<file path="config.mk">
export PLATFORM = asap7
export DESIGN_NAME = led_scan_ctrl
export DESIGN_NICKNAME = d
export VERILOG_FILES = /design/src/rtl/led_scan_pkg.sv /design/src/rtl/hex_seg_decode.sv /design/src/rtl/led_scan_ctrl.sv
export SDC_FILE = /design/constraint.sdc
export NUM_CORES = 1
export LEC_CHECK = 0
export BUFFER_PORTS_ARGS = -buffer_cell BUFx3_ASAP7_75t_R
export CORE_MARGIN = 1
export CORE_UTILIZATION = 60
export CORNER = BC
export CTS_BUF_LIST = BUFx8_ASAP7_75t_R BUFx16f_ASAP7_75t_R
export DETAILED_ROUTE_END_ITERATION = 16
export PLACE_DENSITY = 0.79
export REMOVE_ABC_BUFFERS = 1
export SLEW_MARGIN = 5
export SYNTH_ARGS = -nofsm -noshare
export SYNTH_HDL_FRONTEND = slang
export SYNTH_HIERARCHICAL = 1
export SYNTH_MINIMUM_KEEP_SIZE = 0
export SYNTH_SLANG_ARGS = --single-unit
</file>
<file path="constraint.sdc">
# times in ps, capacitances in fF
create_clock -name clk -period 730 [get_ports clk]
set_clock_uncertainty 10 [all_clocks]
set_input_delay 109.5 -clock clk [delete_from_list [all_inputs] [get_ports clk]]
set_output_delay 109.5 -clock clk [all_outputs]
set_load 2 [all_outputs]
</file>
<file path="src/rtl/led_scan_pkg.sv">
// led_scan_pkg: shared definitions for the LED scan controller.
//   scan_state_t   - FSM state encoding (IDLE / SHOW / BLANK)
//   SEG_PAT        - 16-entry active-low hex segment patterns {g,f,e,d,c,b,a}
//   SEG_BLANK_DIG  - pattern for a blanked (leading-zero) digit
//   SEG_OFF/AN_OFF - all segments / all anodes dark
package led_scan_pkg;

    typedef enum logic [1:0] {
        ST_IDLE  = 2'd0,
        ST_SHOW  = 2'd1,
        ST_BLANK = 2'd2
    } scan_state_t;

    localparam logic [7:0] SEG_OFF       = 8'hFF;
    localparam logic [3:0] AN_OFF        = 4'hF;
    localparam logic [6:0] SEG_BLANK_DIG = 7'h7F;

    localparam logic [6:0] SEG_PAT [16] = '{
        7'h40, 7'h79, 7'h24, 7'h30,   // 0 1 2 3
        7'h19, 7'h12, 7'h02, 7'h78,   // 4 5 6 7
        7'h00, 7'h10, 7'h08, 7'h03,   // 8 9 A b
        7'h46, 7'h21, 7'h06, 7'h0E    // C d E F
    };

endpackage

</file>
<file path="src/rtl/hex_seg_decode.sv">
// hex_seg_decode: combinational hex nibble to 7-segment pattern.
// Ports:
//   nibble  in  4  hex digit value
//   seg_n   out 7  active-low segments {g,f,e,d,c,b,a}
module hex_seg_decode
    import led_scan_pkg::*;
(
    input  logic [3:0] nibble,
    output logic [6:0] seg_n
);

    assign seg_n = SEG_PAT[nibble];

endmodule

</file>
<file path="src/rtl/led_scan_ctrl.sv">
// led_scan_ctrl: 4-digit common-anode 7-segment scan controller.
// A value/dp pair is taken over a ready/load handshake into a pending
// register and committed to the display register only at a frame boundary
// (or immediately while idle), so a frame never mixes old and new digits.
//
// Parameters:
//   CLK_DIV       clock cycles per digit slot (> BLANK_CYCLES)
//   BLANK_CYCLES  dark cycles at the end of every slot (>= 1)
// Ports:
//   clk         in   system clock, rising edge
//   rst_n       in   async active-low reset
//   enable      in   1 = scan, 0 = dark
//   load        in   load strobe, accepted while ready = 1
//   value       in   16  four hex nibbles, nibble k -> digit k
//   dp_in       in   4   decimal points, bit k -> digit k
//   ready       out  no commit pending
//   seg_n       out  8   active-low {dp,g,f,e,d,c,b,a}
//   an_n        out  4   active-low anodes
//   frame_tick  out  pulse on the last blank cycle of digit 3
//
// Build option: define LED_SCAN_LEADING_ZERO_BLANK_EN to blank leading
// zero digits 3..1 (anode and DP still driven).
//
// state  | meaning
// -------+---------------------------------------------------
// IDLE   | display dark, waiting for enable
// SHOW   | anode of digit d on, decoded nibble on segments
// BLANK  | all dark between digits to suppress ghosting
module led_scan_ctrl
    import led_scan_pkg::*;
#(
    parameter int CLK_DIV      = 50000,
    parameter int BLANK_CYCLES = 16
) (
    input  logic        clk,
    input  logic        rst_n,
    input  logic        enable,
    input  logic        load,
    input  logic [15:0] value,
    input  logic [3:0]  dp_in,
    output logic        ready,
    output logic [7:0]  seg_n,
    output logic [3:0]  an_n,
    output logic        frame_tick
);

    localparam int CNT_W = (CLK_DIV > 1) ? $clog2(CLK_DIV) : 1;
    localparam logic [CNT_W-1:0] SHOW_LAST = CNT_W'(CLK_DIV - BLANK_CYCLES - 1);
    localparam logic [CNT_W-1:0] CNT_LAST  = CNT_W'(CLK_DIV - 1);

    scan_state_t      state_q, state_d;
    logic [CNT_W-1:0] cnt_q, cnt_d;
    logic [1:0]       dig_q, dig_d;

    logic [15:0] disp_val_q, disp_val_d, pend_val_q;
    logic [3:0]  disp_dp_q, disp_dp_d, pend_dp_q;
    logic        ready_q, ready_d;

    logic        boundary, commit, load_acc;
    logic [3:0]  nibble_d;
    logic        dp_bit_d;
    logic        lead_zero;
    logic [6:0]  dec_seg;
    logic [7:0]  seg_d;
    logic [3:0]  an_d;
    logic        tick_d;

    // ---------------- FSM ----------------
    always_ff @(posedge clk or negedge rst_n) begin
        if (!rst_n) begin
            state_q <= ST_IDLE;
            cnt_q   <= '0;
            dig_q   <= '0;
        end else begin
            state_q <= state_d;
            cnt_q   <= cnt_d;
            dig_q   <= dig_d;
        end
    end

    always_comb begin
        state_d = state_q;
        cnt_d   = cnt_q;
        dig_d   = dig_q;
        if (!enable) begin
            state_d = ST_IDLE;
            cnt_d   = '0;
            dig_d   = '0;
        end else begin
            unique case (state_q)
                ST_IDLE: begin
                    state_d = ST_SHOW;
                    cnt_d   = '0;
                    dig_d   = '0;
                end
                ST_SHOW: begin
                    cnt_d = cnt_q + 1'b1;
                    if (cnt_q == SHOW_LAST) state_d = ST_BLANK;
                end
                ST_BLANK: begin
                    if (cnt_q == CNT_LAST) begin
                        state_d = ST_SHOW;
                        cnt_d   = '0;
                        dig_d   = dig_q + 1'b1;
                    end else begin
                        cnt_d = cnt_q + 1'b1;
                    end
                end
                default: begin
                    state_d = ST_IDLE;
                    cnt_d   = '0;
                    dig_d   = '0;
                end
            endcase
        end
    end

    // ---------------- handshake / commit ----------------
    assign boundary = (state_q == ST_BLANK) && (cnt_q == CNT_LAST) && (dig_q == 2'd3);
    // ready_q = 1 implies nothing pending, so accept and commit never coincide;
    // a load taken on the boundary cycle therefore waits for the next boundary.
    assign commit   = !ready_q && ((state_q == ST_IDLE) || boundary);
    assign load_acc = load && ready_q;

    always_comb begin
        disp_val_d = commit ? pend_val_q : disp_val_q;
        disp_dp_d  = commit ? pend_dp_q  : disp_dp_q;
        ready_d    = ready_q;
        if (load_acc)    ready_d = 1'b0;
        else if (commit) ready_d = 1'b1;
    end

    // ---------------- next-cycle outputs ----------------
    // Outputs are computed from next-state values and registered, so they
    // line up with the state they describe and the new display value is
    // visible on the very first SHOW after a commit.
    always_comb begin
        unique case (dig_d)
            2'd0: begin nibble_d = disp_val_d[3:0];   dp_bit_d = disp_dp_d[0]; end
            2'd1: begin nibble_d = disp_val_d[7:4];   dp_bit_d = disp_dp_d[1]; end
            2'd2: begin nibble_d = disp_val_d[11:8];  dp_bit_d = disp_dp_d[2]; end
            2'd3: begin nibble_d = disp_val_d[15:12]; dp_bit_d = disp_dp_d[3]; end
            default: begin nibble_d = disp_val_d[3:0]; dp_bit_d = disp_dp_d[0]; end
        endcase
    end

    hex_seg_decode u_dec (
        .nibble (nibble_d),
        .seg_n  (dec_seg)
    );

    always_comb begin
`ifdef LED_SCAN_LEADING_ZERO_BLANK_EN
        unique case (dig_d)
            2'd3:    lead_zero = (disp_val_d[15:12] == 4'h0);
            2'd2:    lead_zero = (disp_val_d[15:8]  == 8'h00);
            2'd1:    lead_zero = (disp_val_d[15:4]  == 12'h000);
            default: lead_zero = 1'b0;
        endcase
`else
        lead_zero = 1'b0;
`endif
        seg_d  = SEG_OFF;
        an_d   = AN_OFF;
        if (state_d == ST_SHOW) begin
            seg_d = {~dp_bit_d, (lead_zero ? SEG_BLANK_DIG : dec_seg)};
            an_d  = ~(4'b0001 << dig_d);
        end
        tick_d = (state_d == ST_BLANK) && (cnt_d == CNT_LAST) && (dig_d == 2'd3);
    end

    // ---------------- data + output registers ----------------
    always_ff @(posedge clk or negedge rst_n) begin
        if (!rst_n) begin
            disp_val_q <= '0;
            disp_dp_q  <= '0;
            pend_val_q <= '0;
            pend_dp_q  <= '0;
            ready_q    <= 1'b1;
            seg_n      <= SEG_OFF;
            an_n       <= AN_OFF;
            frame_tick <= 1'b0;
        end else begin
            disp_val_q <= disp_val_d;
            disp_dp_q  <= disp_dp_d;
            if (load_acc) begin
                pend_val_q <= value;
                pend_dp_q  <= dp_in;
            end
            ready_q    <= ready_d;
            seg_n      <= seg_d;
            an_n       <= an_d;
            frame_tick <= tick_d;
        end
    end

    assign ready = ready_q;

endmodule
</file>
## Yosys cells after proc, flatten, opt, wreduce, memory -nomap -nowiden

Memories as Yosys holds them, arrays and structs flattened.
Cells that the tools add are included.

- Register bits after elaboration: 74
- Memory bits (read-only): 112
- Input port bits: 24
- Word-level logic and storage cells: 61
- Memories kept: 1

Memory list:

| memory | words | bits a word | read ports | clocked after Yosys merged registers in | write ports | line | RTL |
|---|---|---|---|---|---|---|---|
| (no name shown) | 16 | 7 | 1 | 0 | 0 | hex_seg_decode.sv:12 | `assign seg_n = SEG_PAT[nibble];` |

- Add/subtract/negate cells: 2
- Order comparisons: 1
- Eq/ne operators: 11
- Shifts and indexed selects: 1
- Muxes and demuxes: 20
- Bitwise gates (word level): 3
- Reductions and logical operators: 11

Operator list:

| cell | count |
|---|---|
| == test 16 bit, second input constant | 3 |
| two-way mux 16 bit | 3 |
| case mux 16 bit (2 select lines) | 1 |
| adder 16 x 1 -> 16 bit, second input constant | 1 |
| case mux 4 bit (4 select lines) | 1 |
| two-way mux 7 bit | 2 |
| == test 2 bit, second input constant | 5 |
| two-way mux 2 bit | 5 |
| two-way mux 4 bit | 2 |
| two-way mux 8 bit | 1 |
| == test 2 x 1 -> 1 bit, second input constant | 3 |
| logical AND 1 bit | 6 |
| case mux 2 bit (3 select lines) | 1 |
| greater-or-equal comparator 5 bit, second input constant | 1 |
| NOT 4 -> 5 bit | 1 |
| zero test 2 bit | 2 |
| NOT 4 bit | 1 |
| case mux 1 bit (4 select lines) | 1 |
| case mux 2 bit (2 select lines) | 1 |
| left shift 1 x 2 -> 4 bit, first input constant | 1 |
| adder 2 x 1 -> 2 bit, second input constant | 1 |
| two-way mux 1 bit | 2 |
| nonzero test 2 bit | 1 |
| zero test 1 bit | 1 |
| other kinds (2) | 2 |

## Logic depth before layout (Yosys ltp)

Gate-level depths: netlist of the first run.

- Depth after elaboration: 12
- Depth in mapped cells: 16
- Gate-level depth less buffers: 13

## Cells and area by module

Netlist of the first run, hierarchy kept.

By module, submodules not included:

| module | instances | cells each | area each (µm²) |
|---|---|---|---|
| led_scan_ctrl | 1 | 328 | 52.736 |
| hex_seg_decode | 1 | 32 | 3.164 |

## Least setup slack after synthesis of the first run

No wires, ideal clock.

- Path type: in2reg
- Start: in enable
- End: reg seg_n[3]
- Setup time: 14.6 ps
- Arrival time: 345.6 ps
- Required time: 705.4 ps
- Setup slack: 359.8 ps
- Stages: 15
- Path buffers: 3
- Cell sequence: BUFx2 -> AND4x1 -> OA31x2 -> AOI211x1 -> INVx2 -> BUFx3 -> AOI211x1 -> AOI21x1 -> AOI21x1 -> BUFx6f -> INVx6 -> AND2x4 -> AO21x1 -> AO22x1 -> OR2x2

- Longest elaborated chain between the ends: 8
- Elaborated cells on any way between the ends: 13
- Those cells by class: eq/ne: 4; mux: 6; bitwise: 1; reduce/logical: 1; memory: 1

RTL lines:

| item | line | RTL |
|---|---|---|
| start, declared | led_scan_ctrl.sv:37 | `input logic enable,` |
| two-way mux 2 bit * | led_scan_ctrl.sv:85 | `if (!enable) begin` |
| net dig_d[0] | led_scan_ctrl.sv:53 | `logic [1:0] dig_q, dig_d;` |
| == test 2 bit, or another cell as far along | led_scan_ctrl.sv:138 | `unique case (dig_d)` |
| case mux 4 bit (4 select lines) * | led_scan_ctrl.sv:138 |  |
| net nibble_d[2] | led_scan_ctrl.sv:60 | `logic [3:0] nibble_d;` |
| NOT 4 -> 5 bit (not written as such) * | hex_seg_decode.sv:12 |  |
| memory (16 x 7 bit) * | -- |  |
| two-way mux 7 bit (not written as such) * (2 in series) | hex_seg_decode.sv:12 |  |
| net dec_seg[3] | led_scan_ctrl.sv:63 | `logic [6:0] dec_seg;` |
| two-way mux 8 bit * | led_scan_ctrl.sv:165 | `if (state_d == ST_SHOW) begin` |
| net seg_d[3] | led_scan_ctrl.sv:64 | `logic [7:0] seg_d;` |
| end signal, assigned | led_scan_ctrl.sv:191 | `seg_n <= seg_d;` |
| end, declared | led_scan_ctrl.sv:42 | `output logic [7:0] seg_n,` |

The timed path passes the listed nets; every way through them passes the cells marked *. The select of a mux whose other input is x is not followed.
A chain may end at the register's enable or synchronous reset.

## Final worst setup path of the first run

- Start: reg cnt_q[0]
- End: reg seg_n[6]

- Longest elaborated chain between the ends: 12
- Elaborated cells on any way between the ends: 25
- Those cells by class: eq/ne: 6; mux: 12; bitwise: 1; reduce/logical: 5; memory: 1

RTL lines:

| item | line | RTL |
|---|---|---|
| start, declared | led_scan_ctrl.sv:52 | `logic [CNT_W-1:0] cnt_q, cnt_d;` |
| start signal, assigned | led_scan_ctrl.sv:76 | `cnt_q <= cnt_d;` |
| == test 16 bit * | led_scan_ctrl.sv:101, led_scan_ctrl.sv:119 |  |
| parallel branches: the longest is 5 deep, another holds two-way mux 2 bit | -- |  |
| case mux 4 bit (4 select lines) * | led_scan_ctrl.sv:138 |  |
| net nibble_d[0] | led_scan_ctrl.sv:60 |  |
| NOT 4 -> 5 bit (not written as such) * | hex_seg_decode.sv:12 |  |
| memory (16 x 7 bit) * | -- |  |
| two-way mux 7 bit (not written as such) * (2 in series) | hex_seg_decode.sv:12 |  |
| net dec_seg[6] | led_scan_ctrl.sv:63 |  |
| two-way mux 8 bit * | led_scan_ctrl.sv:165 |  |
| net seg_d[6] | led_scan_ctrl.sv:64 |  |

Mark *: on every way through the listed nets, which the timed path passes. The select of a mux whose other input is x is not followed.

==> flow_metrics.py, run 1 <==
metrics = {
    "outcome": {
        "run_status": "complete, no violations",
    },
    "power_and_ir_drop": {
        "combPwrFrac_pct": 31.9,
        "sw_frac_of_total_pct": 33.8,
        "power_switching_w": 0.000155,
        "p_seq_share_pct": 41.9,
        "ir_drop_v": 0.00228,
        "clockPowerShare_pct": 26.2,
        "internal_power_w": 0.000303,
        "cellLeakagePower_nw": 29.9,
        "power_density_mw_per_mm2": 7030,
    },
    "global_route": {
        "grtUsageTotal_pct": 8.37,
        "busiest_layer": "M2",
        "grt_pass1_wl_mm": 1.50,
        "grt_pass1_vias": 3331,
        "grt_max_degree": 75,
        "grt_use_m2_pct": 18.7,
        "grt-ovfl-total": 0,
        "use_m4_pct": 2.22,
        "m3_usage_pct": 16.8,
    },
    "cts": {
        "post_cts_resized": 0,
        "cts-root-buf": "BUFx8",
        "clkLatencyLatePin_ps": 41,
        "numCtsBuffers": 9,
        "ctsHoldBuffers": 0,
        "cts_sinks": 74,
        "clkTransAtPathRegs_ps": 12,
        "cts_max_level": 3,
        "cts_buffer_depth": 2,
        "postCtsSetupBuffers": 0,
        "cts_tree": "done",
    },
    "detailed_routing": {
        "routed-via-count": 3514,
        "ant_nets": 0,
        "drc": 0,
        "wirelength_um": 875,
        "via_per_inst": 6.53,
        "routedWlPerCell_um": 1.63,
        "drtIter0Drc": 71,
        "drtPass1Iterations": 2,
    },
    "synthesis": {
        "yosys-top-cells-area": "DFFASRHQNx1 (50%), AOI21x1 (6.7%), AND3x1 (5.3%), AOI211x1 (4.4%), AO21x1 (4.2%)",
        "yosysTopAreaCellShare_pct": 50.2,
        "syn-mean-instance-area_um2": 0.155,
        "synth_top_area_cell": "DFFASRHQNx1",
        "syn-instance-count": 360,
        "synth_cell_type_count": 41,
        "ys_ff_latch": 74,
        "syn_area_um2": 55.9,
        "yosysSeqAreaShare_pct": 50.2,
        "yosys_warnings": 33,
    },
    "floorplan": {
        "core_area_um2": 90.8,
        "die_h_um": 11.7,
        "num_io_pins": 38,
        "die_area_um2": 136,
        "fp.dieW_um": 11.7,
        "initial_core_util_pct": 61.5,
        "row_count": 35,
    },
    "cells_and_area": {
        "syn2layout_area_growth_pct": 16.5,
        "drive_gt1_share_pct": 21.6,
        "final_util_pct": 71.7,
        "regArea_um2": 28.1,
        "fin_nets": 487,
        "multi_input_area_um2": 24.5,
        "n_fill_cell": 490,
        "diodes": 0,
        "mostFrequentLayoutCells": "DFFASRHQNx1 (74), TIEHIx1 (74), BUFx3 (37)",
    },
    "flow_run": {
        "drv_cap": 0,
    },
    "timing": {
        "max_slew_margin_pct": 39.5,
        "fmax_ghz": 2.13,
        "period_needed_ps": 469,
        "worst_pin_slew_ps": 194,
        "setup_tns_ps": 0,
        "hold_violations": 0,
        "timing.final.crit_share_pct": 64.2,
        "finalMaxSlewViolations": 0,
        "grt_setup_unrepaired": "false",
        "whs_ps": 32.9,
        "setup_viol": 0,
    },
    "setup_path": {
        "required_ps": 747,
        "crit_path_start_kind": "register",
        "arrival_ps": 486,
        "end_kind": "register",
        "crit_path_max_fanout": 14,
        "crit_type": "reg -> reg",
    },
    "placement": {
        "gp_congestion": 0.552,
        "dp_hpwl_um": 627,
        "io_buffers": 37,
    },
    "min_path": {
        "hp-class": "reg -> reg",
    },
}
## worst paths after layout
kind	start	to	slack (ps)	cells past startpoint
setup / recovery	cnt_q[0]$_DFF_PN0_	seg_n[6]$_DFF_PN1_	261	13
hold / removal	pend_val_q[3]$_DFFE_PN0P_	disp_val_q[3]$_DFF_PN0_	33	1
setup reg to reg	cnt_q[0]$_DFF_PN0_	seg_n[6]$_DFF_PN1_	261	13
hold reg to reg	pend_val_q[3]$_DFFE_PN0P_	disp_val_q[3]$_DFF_PN0_	33	1
max in group asynchronous	rst_n	ready$_DFFE_PN1P_	537	1
min in group asynchronous	rst_n	cnt_q[14]$_DFF_PN0_	90	1
## critical path, cell delays in order, from the launching register on
cell and delay [ps]:
DFFASRHQNx1 59, OR4x1 38, OR4x1 41, NOR3x1 24, AOI211x1 74, INVx2 63, AOI211x1 19, AOI21x1 14
AOI21x1 25, INVx1 20, AND3x1 25, AO21x1 13, AO21x1 13, OR2x2 14
## power groups by stage
stage	clock [W]	combinational, W	sequential [W]
after floorplan	0	0.000119	0.000192
after global placement	0	0.000143	0.000194
after detailed placement	0	0.000146	0.000194
after CTS	0.000121	0.000146	0.000192
after global routing	0.000126	0.000154	0.000193
final	0.000120	0.000146	0.000192
## stage by stage
stage	setup WS, ps	total power [W]	instances	cell area (um2)
3_3_place_gp	268	0.000337	521	62.8
6_report	261	0.000458	538	65.1
3_5_place_dp	268	0.000340	522	63.0
5_1_grt	248	0.000473	538	65.1
4_1_cts	265	0.000459	538	65.1
2_1_floorplan	290	0.000310	414	57.5
## final cells by class
| type | count | area share, % |
|---|---|---|
| Timing Repair Buffer | 38 | 5.37 |
| Clock buffer | 9 | 2.42 |
| Clock inverter | 7 | 0.828 |
| Tie cell | 74 | 4.97 |
| Inverter | 37 | 2.66 |
| Sequential cell | 74 | 43.1 |
| Tap cell | 70 | 3.13 |
| Multi-Input combinational cell | 229 | 37.5 |
## registers in the layout, indices dropped and copies added (netlist names)
| name | cells |
|---|---|
| frame_tick | 1 |
| ready | 1 |
| pend_dp_q | 4 |
| an_n | 4 |
| disp_val_q | 16 |
| state_q | 2 |
| seg_n | 8 |
| pend_val_q | 16 |
| dig_q | 2 |
| cnt_q | 16 |
| disp_dp_q | 4 |
## cell usage after synthesis
master	instances
DFFASRHQNx1	74
XNOR2x2	3
OA21x2	3
OR2x2	10
AO21x1	27
AO22x1	2
OAI21x1	6
BUFx3	3
NOR3x1	2
AND5x2	1
AO221x1	2
OR3x1	12
INVx6	1
BUFx2	13
XNOR2x1	1
NOR2x1	23
AOI21x1	32
OR3x4	2
OR3x2	1
MAJx2	2
AND3x1	34
OA31x2	1
OR5x2	1
AND4x1	5
AND3x2	1
AO32x1	1
AND2x2	12
AO21x2	1
TIEHIx1	1
AOI211x1	14
INVx1	33
BUFx6f	2
INVx2	3
AND2x6	1
OR5x1	5
AND2x4	1
XOR2x2	3
NAND2x1	11
OR4x1	8
BUFx4f	1
OA22x2	1
## kinds of logic (layout without fill, tap and decap cells)
logic type               count (synthesis)  count (layout)  share of synthesized area [%]
AO/OA/AOI/OAI                           90              90                           19.1
XOR/XNOR                                 7               7                           2.03
adder cells (fa/ha/maj)                  2               2                          0.469
buffers and inverters                   56              91                           6.00
flip-flops                              74              74                           50.2
other                                    1              74                         0.0782
AND/OR/NAND/NOR                        130             130                           22.1
## routing by layer
metal	vias to the layer above	routed length [um]
M7	-	0
M6	0	0
M5	0	30
M4	27	67
M3	168	451
M2	1948	325
M1	1371	-
No activity file was read; power rests on OpenSTA's default activity.
==> run 2, diff against run 1 <==
Clock period 730 ps to 465 ps, I/O delays scaled along.
==> flow_metrics.py, run 2 (same netlist as run 1, synthesis figures left out) <==
metrics = {
    "min_path": {
        "min_to": "pend_val_q[6]$_DFFE_PN0P_",
        "min_from": "value[6]",
        "holdPathStages": 2,
        "hp-class": "in -> reg",
    },
    "detailed_routing": {
        "drc": 0,
        "wl_m2_um": 338,
        "wl_m4_um": 81,
        "routedWlPerCell_um": 1.66,
        "drtPass1Iterations": 3,
        "drtIter0Drc": 96,
        "via_per_inst": 6.66,
        "ant_nets": 0,
        "wirelength_um": 899,
        "routed-via-count": 3609,
        "wl_m3_um": 456,
    },
    "timing": {
        "whs_ps": 28.7,
        "hold_violations": 0,
        "finalMaxSlewViolations": 0,
        "max_slew_margin_pct": 36.4,
        "setup_ws_ps": 44.8,
        "fmax_ghz": 2.38,
        "worst_pin_slew_ps": 204,
        "setup_tns_ps": 0,
        "timing.final.crit_share_pct": 90.4,
        "setup_viol": 0,
        "period_needed_ps": 420,
        "grt_setup_unrepaired": "false",
    },
    "setup_path": {
        "required_ps": 482,
        "r2r_cells": 13,
        "end_kind": "register",
        "arrival_ps": 437,
        "crit_path_max_fanout": 15,
        "worstReg2RegStart": "cnt_q[0]$_DFF_PN0_",
        "r2r_setup_slack_ps": 45,
        "crit_type": "reg -> reg",
        "r2r-end": "seg_n[5]$_DFF_PN1_",
        "crit_path_start_kind": "register",
    },
    "placement": {
        "place_inst": 526,
        "dp_hpwl_um": 654,
        "io_buffers": 37,
        "gp_congestion": 0.553,
        "dp_slack_ps": 51.7,
    },
    "power_and_ir_drop": {
        "internal_power_w": 0.000478,
        "finalPower_w": 0.000727,
        "sw_frac_of_total_pct": 34.2,
        "power_switching_w": 0.000248,
        "combPwrFrac_pct": 31.6,
        "cellLeakagePower_nw": 30.1,
        "p_seq_share_pct": 41.5,
        "ir_drop_v": 0.00347,
        "clockPowerShare_pct": 26.9,
        "power_density_mw_per_mm2": 11100,
    },
    "cts": {
        "cts_max_level": 3,
        "clkLatencyLatePin_ps": 42,
        "ctsHoldBuffers": 0,
        "numCtsBuffers": 9,
        "clkTransAtPathRegs_ps": 14,
        "cts_buffer_depth": 2,
        "cts-root-buf": "BUFx8",
        "postCtsSetupBuffers": 0,
        "cts_tree": "done",
        "post_cts_resized": 0,
        "cts_sinks": 74,
    },
    "floorplan": {
        "num_io_pins": 38,
        "die_area_um2": 136,
        "die_h_um": 11.7,
        "initial_core_util_pct": 61.5,
        "row_count": 35,
        "core_area_um2": 90.8,
        "fp.dieW_um": 11.7,
    },
    "outcome": {
        "run_status": "complete, no violations",
    },
    "global_route": {
        "grt_max_degree": 75,
        "grtUsageTotal_pct": 8.62,
        "grt_pass1_vias": 3361,
        "grt-ovfl-total": 0,
        "grt_pass1_wl_mm": 1.55,
    },
    "cells_and_area": {
        "syn2layout_area_growth_pct": 17.4,
        "top_regs": "cnt_q: 16 flops, disp_val_q: 16 flops, pend_val_q: 16 flops",
        "fin_cells": 542,
        "fin_nets": 491,
        "drive_gt1_share_pct": 22.5,
        "diodes": 0,
        "n_fill_cell": 453,
        "mostFrequentLayoutCells": "DFFASRHQNx1 (74), TIEHIx1 (74), BUFx3 (42)",
    },
    "flow_run": {
        "drv_cap": 0,
    },
}
run 2: worst max-delay path by stage:
stage                             startpoint                 end  cells after the start
final                     cnt_q[0]$_DFF_PN0_  seg_n[5]$_DFF_PN1_                     13
after global routing      cnt_q[0]$_DFF_PN0_  seg_n[6]$_DFF_PN1_                     13
after CTS                 cnt_q[0]$_DFF_PN0_  seg_n[6]$_DFF_PN1_                     13
after detailed placement  cnt_q[0]$_DFF_PN0_  seg_n[6]$_DFF_PN1_                     13
after global placement    cnt_q[0]$_DFF_PN0_  seg_n[5]$_DFF_PN1_                     13
after floorplan           cnt_q[0]$_DFF_PN0_  seg_n[6]$_DFF_PN1_                     12
run 2: layer usage:
layer,track usage (%),part of all wire (%),up-vias
M1,-,-,1380
M2,19.9,38,2027
M3,17.4,51,176
M4,2.57,9.0,26
M5,2.48,2.6,0
M6,0,0,0
M7,0,0,-
run 2: layout make-up:
class / instances / area [um2] / share of cell area, %
multi-input cells: 229 / 24.5 / 37.3
repair buffers: 42 / 3.67 / 5.60
tie cells: 74 / 3.24 / 4.93
inverters: 37 / 1.74 / 2.64
well taps: 70 / 2.04 / 3.11
clock inverters: 7 / 0.846 / 1.29
clock buffers: 9 / 1.57 / 2.40
flip-flops and latches: 74 / 28.1 / 42.8
run 2: power groups by stage:
stage	clock network, W	logic, W	registers [W]
after floorplan	0	0.000187	0.000301
after global placement	0	0.000226	0.000305
after detailed placement	0	0.000229	0.000306
after CTS	0.000197	0.000230	0.000302
after global routing	0.000205	0.000242	0.000304
final	0.000196	0.000230	0.000301
run 2: metrics by stage:
stage / util, % / cell area [um2]
6_report: 72.2 / 65.6
4_1_cts: 72.2 / 65.6
3_5_place_dp: 69.6 / 63.2
3_3_place_gp: 69.6 / 63.2
5_1_grt: 72.2 / 65.6
2_1_floorplan: - / 57.5
run 2: worst max-delay path: stages (launching register included):
cell	delay (ps)
DFFASRHQNx1	60
OR4x1	38
OR4x1	41
OR5x1	37
AOI21x1	47
BUFx3	32
AOI211x1	19
AOI21x1	14
AOI21x1	20
INVx1	18
AND2x2	19
AND3x1	18
AO21x1	12
OR2x2	14
==> run 3, diff against run 2 <==
Settings changed: BUFFER_PORTS_ARGS -buffer_cell BUFx3_ASAP7_75t_R to -buffer_cell BUFx4_ASAP7_75t_R.
==> flow_metrics.py, run 3 (same netlist as run 1, synthesis figures left out) <==
metrics = {
    "min_path": {
        "hp-class": "in -> async",
    },
    "power_and_ir_drop": {
        "sw_frac_of_total_pct": 32.3,
        "internal_power_w": 0.000495,
        "cellLeakagePower_nw": 30.6,
        "ir_drop_v": 0.00399,
        "p_seq_share_pct": 41.1,
        "power_switching_w": 0.000236,
        "clockPowerShare_pct": 27.3,
        "power_density_mw_per_mm2": 11100,
        "combPwrFrac_pct": 31.6,
    },
    "cells_and_area": {
        "drive_gt1_share_pct": 21.7,
        "diodes": 0,
        "mostFrequentLayoutCells": "DFFASRHQNx1 (74), TIEHIx1 (74), BUFx4 (37)",
        "final_util_pct": 72.4,
        "syn2layout_area_growth_pct": 17.7,
        "fin_cells": 539,
        "fin_nets": 488,
        "top_regs": "cnt_q: 16 flops, disp_val_q: 16 flops, pend_val_q: 16 flops",
    },
    "floorplan": {
        "core_area_um2": 90.8,
        "die_h_um": 11.7,
        "num_io_pins": 38,
        "initial_core_util_pct": 61.5,
        "die_area_um2": 136,
        "fp.dieW_um": 11.7,
        "row_count": 35,
    },
    "setup_path": {
        "cp_slowest_cell": "OR4x1",
        "path_cells": "OR4x1 > OR4x1 > OR4x1 > AND3x1 > AOI21x1 > AOI211x1 > AOI21x1 > INVx1 > AND2x2 > AO32x1 > AO21x2 > OR2x2",
        "crit_type": "reg -> reg",
        "arrival_ps": 435,
        "slowest_delay_ps": 64,
        "crit_path_start_kind": "register",
        "required_ps": 491,
        "cpMostUsedCell": "OR4x1",
        "end_kind": "register",
        "crit_path_max_fanout": 19,
    },
    "detailed_routing": {
        "ant_nets": 0,
        "via_per_inst": 6.61,
        "routedWlPerCell_um": 1.60,
        "drc": 0,
        "wirelength_um": 863,
        "drtIter0Drc": 109,
        "drtPass1Iterations": 4,
        "routed-via-count": 3564,
    },
    "timing": {
        "worst_pin_slew_ps": 187,
        "finalMaxSlewViolations": 0,
        "setup_ws_ps": 56.1,
        "grt_setup_unrepaired": "false",
        "fmax_ghz": 2.45,
        "setup_viol": 0,
        "max_slew_margin_pct": 41.5,
        "period_needed_ps": 409,
        "timing.final.crit_share_pct": 87.9,
        "setup_tns_ps": 0,
        "hold_violations": 0,
    },
    "placement": {
        "dp_slack_ps": 63.5,
        "gp_congestion": 0.565,
        "dp_hpwl_um": 616,
        "io_buffers": 37,
        "place_inst": 523,
    },
    "cts": {
        "post_cts_resized": 0,
        "cts_buffer_depth": 2,
        "cts-root-buf": "BUFx8",
        "cts_sinks": 74,
        "cts_tree": "done",
        "numCtsBuffers": 9,
        "clkTransAtPathRegs_ps": 13,
        "cts_max_level": 3,
        "postCtsSetupBuffers": 0,
        "ctsHoldBuffers": 0,
        "clkLatencyLatePin_ps": 40,
    },
    "global_route": {
        "grt_pass1_vias": 3299,
        "grt-ovfl-total": 0,
        "grt_max_degree": 75,
        "grt_pass1_wl_mm": 1.49,
        "grtUsageTotal_pct": 8.25,
    },
    "flow_run": {
        "drv_cap": 0,
    },
    "outcome": {
        "run_status": "complete, no violations",
    },
}
-- run 3: through the flow --
step	cell area, um2	hold slack (ps)	power, W
6_report	65.8	32.4	0.000732
3_5_place_dp	63.5	34.4	0.000536
3_3_place_gp	63.5	34.4	0.000533
2_1_floorplan	57.5	32.2	0.000487
4_1_cts	65.8	33.9	0.000733
5_1_grt	65.8	34.8	0.000756
-- run 3: path summary, 6_finish.rpt --
check | start | endpoint | slack, ps | cells past startpoint
setup / recovery | cnt_q[0]$_DFF_PN0_ | seg_n[0]$_DFF_PN1_ | 56 | 12
min in group clk | pend_val_q[10]$_DFFE_PN0P_ | disp_val_q[10]$_DFF_PN0_ | 33 | 1
hold / removal | rst_n | pend_val_q[3]$_DFFE_PN0P_ | 32 | 1
hold reg to reg | pend_val_q[10]$_DFFE_PN0P_ | disp_val_q[10]$_DFF_PN0_ | 33 | 1
setup reg to reg | cnt_q[0]$_DFF_PN0_ | seg_n[0]$_DFF_PN1_ | 56 | 12
max in group asynchronous | rst_n | seg_n[7]$_DFF_PN1_ | 326 | 1
-- run 3: critical path, delay by kind of cell, from the launching register on --
family	cells	cell delay, ps
flops	1	59
buf+inv	1	18
simple gates	6	206
compound gates	5	105
-- run 3: layout make-up --
type | instances | area (um2)
flip-flops and latches | 74 | 28.1
clock buffers | 11 | 1.92
tie cells | 74 | 3.24
clock inverters | 5 | 0.350
inverters | 37 | 1.74
fillers | 442 | 25.0
well taps | 70 | 2.04
repair buffers | 39 | 4.01
multi-input cells | 229 | 24.5
-- run 3: metal layers --
metal	routed length (um)	track usage (%)	up-vias
M3	435	16.3	183
M4	73	2.36	30
M2	324	19.0	1978
M7	0	0	-
M6	0	0	0
M1	-	-	1373
M5	29	2.97	0
-- run 3: power by group through the flow --
stage	clock, W	sequential, W	combinational (W)
2_1_floorplan	0	0.000301	0.000187
3_3_place_gp	0	0.000305	0.000228
3_5_place_dp	0	0.000305	0.000231
4_1_cts	0.000201	0.000301	0.000232
5_1_grt	0.000209	0.000303	0.000244
6_report	0.000200	0.000300	0.000231
